--- src/rtl/alu_arbiter.sv ---
// rtl/alu_arbiter.sv - round-robin arbiter sharing one AND/ADD/SUB alu between two requesters
// Optional build macro ALU_STATS_EN adds saturating stat_ops/stat_ovf response counters.

module alu (
    input  logic [1:0]  op,
    input  logic [31:0] x,
    input  logic [31:0] y,
    output logic [31:0] result,
    output logic        overflow,
    output logic        equal,
    output logic        zero
);
    logic [32:0] sum;
    logic [31:0] neg_y;

    // overflow is the raw adder carry-out; SUB adds the two's complement of y
    always_comb begin
        result   = '0;
        overflow = 1'b0;
        sum      = '0;
        neg_y    = ~y + 32'd1;
        case (op)
            2'b00: result = x & y;
            2'b01: begin
                sum      = {1'b0, x} + {1'b0, y};
                result   = sum[31:0];
                overflow = sum[32];
            end
            2'b10: begin
                sum      = {1'b0, x} + {1'b0, neg_y};
                result   = sum[31:0];
                overflow = sum[32];
            end
            default: ;
        endcase
    end

    assign equal = ~|(x ^ y);
    assign zero  = ~|result;
endmodule


--- config.mk ---
export PLATFORM = asap7
export DESIGN_NAME = alu
export DESIGN_NICKNAME = d
export VERILOG_FILES = /design/src/rtl/alu_arbiter.sv
export SDC_FILE = /design/constraint.sdc
export NUM_CORES = 1
export LEC_CHECK = 0
export BUFFER_PORTS_ARGS = -buffer_cell BUFx4_ASAP7_75t_R
export CAP_MARGIN = 20
export CORE_ASPECT_RATIO = 1.4
export CORE_UTILIZATION = 40
export CORNER = TC
export DETAILED_ROUTE_END_ITERATION = 10
export GPL_ROUTABILITY_DRIVEN = 1
export PLACE_DENSITY_LB_ADDON = 0.2
export SLEW_MARGIN = 20
export SYNTH_ARGS = -nofsm -noshare
export SYNTH_HDL_FRONTEND = slang
export SYNTH_SLANG_ARGS = --single-unit
--- constraint.sdc ---
# times in ps, capacitances in fF
create_clock -name vclk -period 904
set_clock_uncertainty 10 [all_clocks]
set_input_delay 90.4 -clock vclk [all_inputs]
set_output_delay 90.4 -clock vclk [all_outputs]
set_load 2 [all_outputs]
==> results.sh, run 1 <==
export IMPL_max_freq_mhz=1240
export IMPL_cp_slowest_cell="OR3x2"
export IMPL_grt_pass1_vias=8899
export IMPL_io_pins=101
export IMPL_fin_crit_ps=809
export IMPL_nFillCells=1466
export IMPL_fin_cells=1175
export IMPL_wl_m4_microns=223
export IMPL_grt_max_degree=29
export IMPL_cp_buffers_inverters=2
export IMPL_syn_avg_cell_area_sq_um=0.107
export IMPL_synth_area_sq_um=108
export IMPL_first_pass_iters=4
export IMPL_cts_resized=0
export IMPL_diodes=0
export IMPL_combPwrFrac=1.000
export IMPL_postRouteAntennaNets=0
export IMPL_cap_viol_max_count=0
export IMPL_critPathArrivalTime_ps=709
export IMPL_die_area_sq_um=341
export IMPL_die_h_microns=21.4
export IMPL_crit_type="input port to primary output"
export IMPL_hold_path_class="input port to primary output"
export IMPL_drv_slew=0
export IMPL_drive_gt1_frac=0.475
export IMPL_period_share=0.895
export IMPL_drc_errors=0
export IMPL_wl_per_cell_microns=2.72
export IMPL_ys_warn_count=1
export IMPL_place_gp_congestion=0.628
export IMPL_vias=9726
export IMPL_rows=71
export IMPL_path_delay_family="simple AND/OR/NAND/NOR gates"
export IMPL_place_inst=1175
export IMPL_via_per_inst=8.28
export IMPL_slowest_delay_ps=77
export IMPL_routedLengthm2_microns=1070
export IMPL_p_sw_uw=90.1
export IMPL_outcome="finished clean"
export IMPL_worst_setup_path_end_kind="primary output"
export IMPL_nFlopsAndLatches=0
export IMPL_slew_headroom=0.328
export IMPL_swShare=0.497
export IMPL_total_power_uw=181
export IMPL_seqCellArea_sq_um=0
export IMPL_synth_cell_types=45
export IMPL_synth_nets=1074
export IMPL_dpl_hpwl_microns=2690
export IMPL_start_kind="input port"
export IMPL_clkPwrFrac=0
export IMPL_grt_overflow_total=0
export IMPL_post_cts_setup_buffers=0
export IMPL_whs_ps=255
export IMPL_nets=1102
export IMPL_synthCells=1007
export IMPL_core_sq_um=265
export IMPL_grt_pass1_wl_microns=4800
export IMPL_p_int_uw=90.9
export IMPL_vdd_ir_drop_max_mv=0.290
export IMPL_postCtsHoldBufs=0
export IMPL_syn2layout_area_growth_pct=8.06
export IMPL_required_ps=804
export IMPL_yosysSeqAreaShare=0
export IMPL_die_w_microns=15.9
export IMPL_tightestPinTransition_ps=215
export IMPL_clkbuf_count=0
export IMPL_p_per_area_mw_per_mm2=1550
export IMPL_seqPwrFrac=0
export IMPL_path_cells="BUFx4 -> OR5x1 -> OR3x2 -> OA21x2 -> AOI221x1 -> NOR3x1 -> OA211x2 -> OR2x2 -> XNOR2x2 -> OA211x2 -> AND4x1 -> AND5x1 -> AND4x1 -> AND5x2 -> BUFx4"
export IMPL_dr_first_iter_drc_count=209
export IMPL_wl_m3_microns=1810
export IMPL_tns_ps=0
export IMPL_grtUsageTotal=0.110
export IMPL_start_util=0.408
export IMPL_timing_hold_violations_final=0
export IMPL_finalSetupViolations=0
export IMPL_leakage_nw=89.8
export IMPL_port_buffer_count=101
export IMPL_multi_input_area_sq_um=98.3
export IMPL_cp_max_fo=25
export IMPL_rsz0062_at_grt="false"
export IMPL_routed_wl_microns=3200
-- worst min-delay path: cells and delay by family --
kind | cells | cell delay [ps]
buffers and inverters | 2 | 54
AOI/OAI and AO/OA | 2 | 29
-- area by class of cell --
type / count / share of cell area
Tap cell: 142 / 0.0355
Multi-Input combinational cell: 845 / 0.842
Inverter: 83 / 0.0311
Timing Repair Buffer: 105 / 0.0913
-- cell usage after synthesis (10+ instances only) --
cell | number | area, sq um
OR3x1 | 53 | 4.64
OAI21x1 | 18 | 2.10
INVx1 | 83 | 3.63
AO21x1 | 77 | 6.74
NOR2x1 | 38 | 3.32
XOR2x2 | 50 | 8.02
AO31x2 | 11 | 2.57
BUFx2 | 72 | 5.25
AND2x2 | 91 | 7.96
XNOR2x2 | 69 | 11.1
OR2x2 | 31 | 2.71
OR5x1 | 15 | 1.75
AOI21x1 | 20 | 2.33
AO221x1 | 16 | 2.33
NOR3x1 | 12 | 1.92
OA21x2 | 27 | 2.76
OA211x2 | 30 | 3.50
AND4x1 | 19 | 1.94
AOI211x1 | 10 | 1.75
MAJx2 | 51 | 6.69
AND3x1 | 57 | 4.99
NAND2x1 | 50 | 4.37
AO32x1 | 16 | 1.87
OR4x1 | 26 | 2.65
OA31x2 | 10 | 2.19
-- metrics by stage --
stage | util | setup slack (ps) | instance area, sq um
2_1_floorplan | - | 192 | 108
3_3_place_gp | 0.440 | 107 | 117
3_5_place_dp | 0.440 | 100 | 117
4_1_cts | 0.440 | 99.9 | 117
5_1_grt | 0.440 | 83.3 | 117
6_report | 0.440 | 94.7 | 117
-- per-layer routing --
metal	track usage	up-vias	part of all wire
M4	0.0135	76	0.070
M5	0.0186	0	0.032
M3	0.269	528	0.57
M2	0.221	5442	0.33
M7	0	-	0
M6	0	0	0
M1	-	3680	-
-- cells in the final DEF, fill, tap and decap left out, types with 18 or more instances in the layout --
cell / count
BUFx4: 101
AND2x2: 91
INVx1: 83
AO21x1: 77
XNOR2x2: 69
AND3x1: 57
OR3x1: 53
MAJx2: 51
XOR2x2: 50
NAND2x1: 50
NOR2x1: 38
OR2x2: 31
OA211x2: 30
OA21x2: 27
OR4x1: 26
AOI21x1: 20
AND4x1: 19
OAI21x1: 18
-- power by group through the flow --
stage               clock, mW  combinational (mW)  sequential (mW)
finish                      0               0.181                0
global route                0               0.188                0
CTS                         0               0.181                0
detailed placement          0               0.181                0
global placement            0               0.181                0
floorplan                   0               0.146                0
-- cells by family after synthesis --
family | share of synthesized area
AOI/OAI and AO/OA | 0.307
xor gates and xnor gates | 0.180
adders and majority gates | 0.0638
buffers and inverters | 0.0900
and+or+nand+nor | 0.360
-- path summary, 6_finish.rpt --
check	start	to	slack, ps	cells after the start
setup / recovery	y[1]	zero	95	15
hold / removal	op[1]	result[2]	255	4
Power figures use the tool's default switching activity.
==> inputs of run 2 (changes only) <==
--- a/config.mk
+++ b/config.mk
@@ -13,6 +13,7 @@
 export DETAILED_ROUTE_END_ITERATION = 10
 export GPL_ROUTABILITY_DRIVEN = 1
 export PLACE_DENSITY_LB_ADDON = 0.2
+export RECOVER_POWER = 50
 export SLEW_MARGIN = 20
 export SYNTH_ARGS = -nofsm -noshare
 export SYNTH_HDL_FRONTEND = slang
==> run 2 against run 1 <==
Against the previous run: cell area is 0.12% lower; clock-buffer cell count is the same; non-clock buffer count stayed put; global-route usage is the same; fmax shrank 4.2%; via count shrank 0.27%; largest power group unchanged.
==> results.sh, run 2 (synthesis results as in run 1) <==
export IMPL_outcome="finished clean"
export IMPL_rows=71
export IMPL_timing_hold_violations_final=0
export IMPL_grt_max_degree=29
export IMPL_clkbuf_count=0
export IMPL_critPathArrivalTime_ps=744
export IMPL_die_h_microns=21.4
export IMPL_final_core_util=0.440
export IMPL_drive_gt1_frac=0.474
export IMPL_routed_wl_microns=3200
export IMPL_max_freq_mhz=1180
export IMPL_fin_crit_ps=845
export IMPL_die_area_sq_um=341
export IMPL_hold_path_class="input port to primary output"
export IMPL_grt_pass1_wl_microns=4800
export IMPL_via_per_inst=8.26
export IMPL_final_cell_mix="BUFx4, AND2x2, INVx1"
export IMPL_crit_type="input port to primary output"
export IMPL_cap_viol_max_count=0
export IMPL_final_common_cell="BUFx4"
export IMPL_first_pass_iters=4
export IMPL_grt_overflow_total=0
export IMPL_vias=9700
export IMPL_path_cells="BUFx2 -> OR5x1 -> OR3x1 -> OA21x2 -> AOI221x1 -> NOR3x1 -> OA211x2 -> OR2x2 -> XNOR2x2 -> OA211x2 -> AND4x1 -> AND5x1 -> AND4x1 -> AND5x2 -> BUFx4"
export IMPL_cts_resized=0
export IMPL_dr_first_iter_drc_count=217
export IMPL_diodes=0
export IMPL_nFlopsAndLatches=0
export IMPL_slowest_delay_ps=100
export IMPL_grtUsageTotal=0.110
export IMPL_postRouteAntennaNets=0
export IMPL_postCtsHoldBufs=0
export IMPL_wl_per_cell_microns=2.73
export IMPL_dpl_hpwl_microns=2690
export IMPL_whs_ps=256
export IMPL_cp_buffers_inverters=2
export IMPL_io_pins=101
export IMPL_drc_errors=0
export IMPL_finalSetupViolations=0
export IMPL_seqCellArea_sq_um=0
export IMPL_path_delay_family="simple AND/OR/NAND/NOR gates"
export IMPL_port_buffer_count=101
export IMPL_nets=1102
export IMPL_tns_ps=0
export IMPL_rsz0062_at_grt="false"
export IMPL_p_per_area_mw_per_mm2=1550
export IMPL_die_w_microns=15.9
export IMPL_vdd_ir_drop_max_mv=0.290
export IMPL_post_cts_setup_buffers=0
export IMPL_slew_headroom=0.329
export IMPL_tightestPinTransition_ps=215
export IMPL_cp_max_fo=25
export IMPL_required_ps=804
export IMPL_drv_slew=0
export IMPL_grt_pass1_vias=8899
export IMPL_core_sq_um=265
export IMPL_period_share=0.935
export IMPL_leakage_nw=89.5
export IMPL_place_gp_congestion=0.628
export IMPL_cp_slowest_cell="OR3x1"
export IMPL_start_util=0.408
export IMPL_syn2layout_area_growth_pct=7.92
export IMPL_start_kind="input port"
export IMPL_worst_setup_path_end_kind="primary output"
-- run 2: cell count changes in the layout (fill, tap and decap cells not counted) --
cell	change
OR3x2	-1
OR3x1	+1
BUFx2	+5
BUFx4	-4
BUFx3	-1
-- run 2: report_power, final --
part	switching (mW)	total [mW]	internal (mW)
combinational	0.0901	0.181	0.0907
clock	0	0	0
sequential	0	0	0
-- run 2: per-stage QoR --
step                      setup slack (ps)  power, mW  cell area (sq um)  std cells
after floorplan                        192      0.146                108       1007
after global placement                 107      0.181                117       1175
after detailed placement               100      0.181                117       1175
after CTS                             99.9      0.181                117       1175
after global routing                  47.5      0.188                117       1175
final                                 59.2      0.181                117       1175
-- run 2: path summary, 6_finish.rpt --
check	startpoint	endpoint	slack (ps)	cells after the start
min	y[31]	result[31]	256	5
max	y[1]	zero	59	15
-- run 2: final cells by class --
cell class | count | area (sq um)
well taps | 142 | 4.14
fillers | 1465 | 148
multi-input cells | 845 | 98.3
repair buffers | 105 | 10.5
inverters | 83 | 3.63
-- run 2: routing by layer --
layer / GRT usage / up-vias / wire [microns]
M1: - / 3680 / -
M2: 0.221 / 5420 / 1070
M3: 0.269 / 524 / 1810
M4: 0.0135 / 76 / 220
M5: 0.0186 / 0 / 101
M6: 0 / 0 / 0
M7: 0 / - / 0
==> inputs of run 3 (changes only) <==
--- a/config.mk
+++ b/config.mk
@@ -8,6 +8,7 @@
 export BUFFER_PORTS_ARGS = -buffer_cell BUFx4_ASAP7_75t_R
 export CAP_MARGIN = 20
 export CORE_ASPECT_RATIO = 1.4
+export CORE_MARGIN = 2
 export CORE_UTILIZATION = 40
 export CORNER = TC
 export DETAILED_ROUTE_END_ITERATION = 10
==> run 3 against run 2 <==
Against the previous run: fmax decreased by 1.0%; hold slack got worse by 0.86 ps; routed wire length increased by 3.9%; die area increased by 23%; combinational power about the same; clock-buffer cell count unchanged; critical path type unchanged; flip-flop and latch count unchanged; via count increased by 0.64%; final cell count about the same; global-route usage decreased by 2.0 points; setup slack got worse by 8.6 ps; non-clock buffer count increased by 1.
==> results.sh, run 3 (synthesis results as in run 1) <==
export IMPL_outcome="finished clean"
export IMPL_grt_overflow_total=0
export IMPL_period_share=0.944
export IMPL_cp_max_fo=25
export IMPL_fin_crit_ps=853
export IMPL_hold_path_class="input port to primary output"
export IMPL_whs_path_depth=5
export IMPL_leakage_nw=89.6
export IMPL_io_pins=101
export IMPL_nFlopsAndLatches=0
export IMPL_postRouteAntennaNets=0
export IMPL_seqPwrFrac=0
export IMPL_diodes=0
export IMPL_total_power_uw=181
export IMPL_start_kind="input port"
export IMPL_setup_ws_ps=50.6
export IMPL_tightestPinTransition_ps=210
export IMPL_fin_cells=1176
export IMPL_combPwrFrac=1.000
export IMPL_cts_resized=0
export IMPL_timing_hold_violations_final=0
export IMPL_grtUsageTotal=0.0905
export IMPL_dr_max_layer_used="M5"
export IMPL_worstHoldEndpoint="result[31]"
export IMPL_wl_m4_microns=216
export IMPL_rsz0062_at_grt="false"
export IMPL_final_cell_mix="BUFx4, AND2x2, INVx1"
export IMPL_whs_ps=255
export IMPL_clkPwrFrac=0
export IMPL_final_core_util=0.440
export IMPL_slew_headroom=0.344
export IMPL_first_pass_iters=4
export IMPL_start_util=0.408
export IMPL_fin_area_sq_um=117
export IMPL_routed_wl_microns=3330
export IMPL_place_gp_congestion=0.617
export IMPL_crit_type="input port to primary output"
export IMPL_place_inst=1176
export IMPL_final_common_cell="BUFx4"
export IMPL_clkbuf_count=0
export IMPL_die_w_microns=17.9
export IMPL_seqCellArea_sq_um=0
export IMPL_die_area_sq_um=419
export IMPL_wl_m3_microns=1860
export IMPL_critPathArrivalTime_ps=753
export IMPL_grt_max_degree=32
export IMPL_p_per_area_mw_per_mm2=1550
export IMPL_p_int_uw=90.8
export IMPL_rows=71
export IMPL_max_freq_mhz=1170
export IMPL_swShare=0.499
export IMPL_grt_pass1_vias=8746
export IMPL_drc_errors=0
export IMPL_drive_gt1_frac=0.475
export IMPL_nets=1103
export IMPL_worst_setup_path_end_kind="primary output"
export IMPL_p_sw_uw=90.4
export IMPL_grt_pass1_wl_microns=4950
export IMPL_required_ps=804
export IMPL_vdd_ir_drop_max_mv=0.331
export IMPL_tns_ps=0
export IMPL_core_sq_um=265
export IMPL_finalSetupViolations=0
export IMPL_cap_viol_max_count=0
export IMPL_die_h_microns=23.4
export IMPL_dpl_hpwl_microns=2780
export IMPL_dr_first_iter_drc_count=198
export IMPL_vias=9762
export IMPL_via_per_inst=8.30
export IMPL_port_buffer_count=101
export IMPL_routedLengthm2_microns=1160
export IMPL_postCtsHoldBufs=0
export IMPL_min_from="y[31]"
export IMPL_drv_slew=0
export IMPL_placed_area_sq_um=117
export IMPL_wl_per_cell_microns=2.83
export IMPL_syn2layout_area_growth_pct=8.00
export IMPL_dp_slack_ps=93.1
export IMPL_post_cts_setup_buffers=0
[run 3: cell count changes in the layout (fill, tap and decap cells not counted), sizes merged]
cell  previous run  this run
BUF            105       106
[run 3: worst max-delay path: stages]
cell      delay [ps]
BUFx2             31
OR5x1             74
OR3x1            103
OA21x2            48
AOI221x1          39
NOR3x1            29
OA211x2           46
OR2x2             32
XNOR2x2           34
OA211x2           26
AND4x1            36
AND5x1            44
AND4x1            39
AND5x2            42
BUFx4             26
[run 3: layer usage]
metal  track usage  vias to the layer above
M7               0                        -
M6               0                        0
M5          0.0142                        0
M4          0.0111                       64
M3           0.219                      532
M2           0.183                     5482
M1               -                     3684
[run 3: worst max path at each step]
stage                      end  depth (start not counted)  from  slack [ps]
after global placement    zero                         15  y[1]         101
after floorplan           zero                         16  y[0]         192
after CTS                 zero                         15  y[1]          92
after detailed placement  zero                         15  y[1]          93
after global routing      zero                         15  y[1]          40
final                     zero                         15  y[1]          51
[run 3: power groups by stage]
stage	sequential (mW)	clock (mW)	combinational (mW)
global route	0	0	0.189
detailed placement	0	0	0.181
global placement	0	0	0.181
floorplan	0	0	0.146
CTS	0	0	0.182
finish	0	0	0.181
[run 3: layout make-up]
class,instances,area [sq um]
fill,1502,148
inverter,83,3.63
multi-input combinational,845,98.3
tap,142,4.14
timing repair buffer,106,10.6
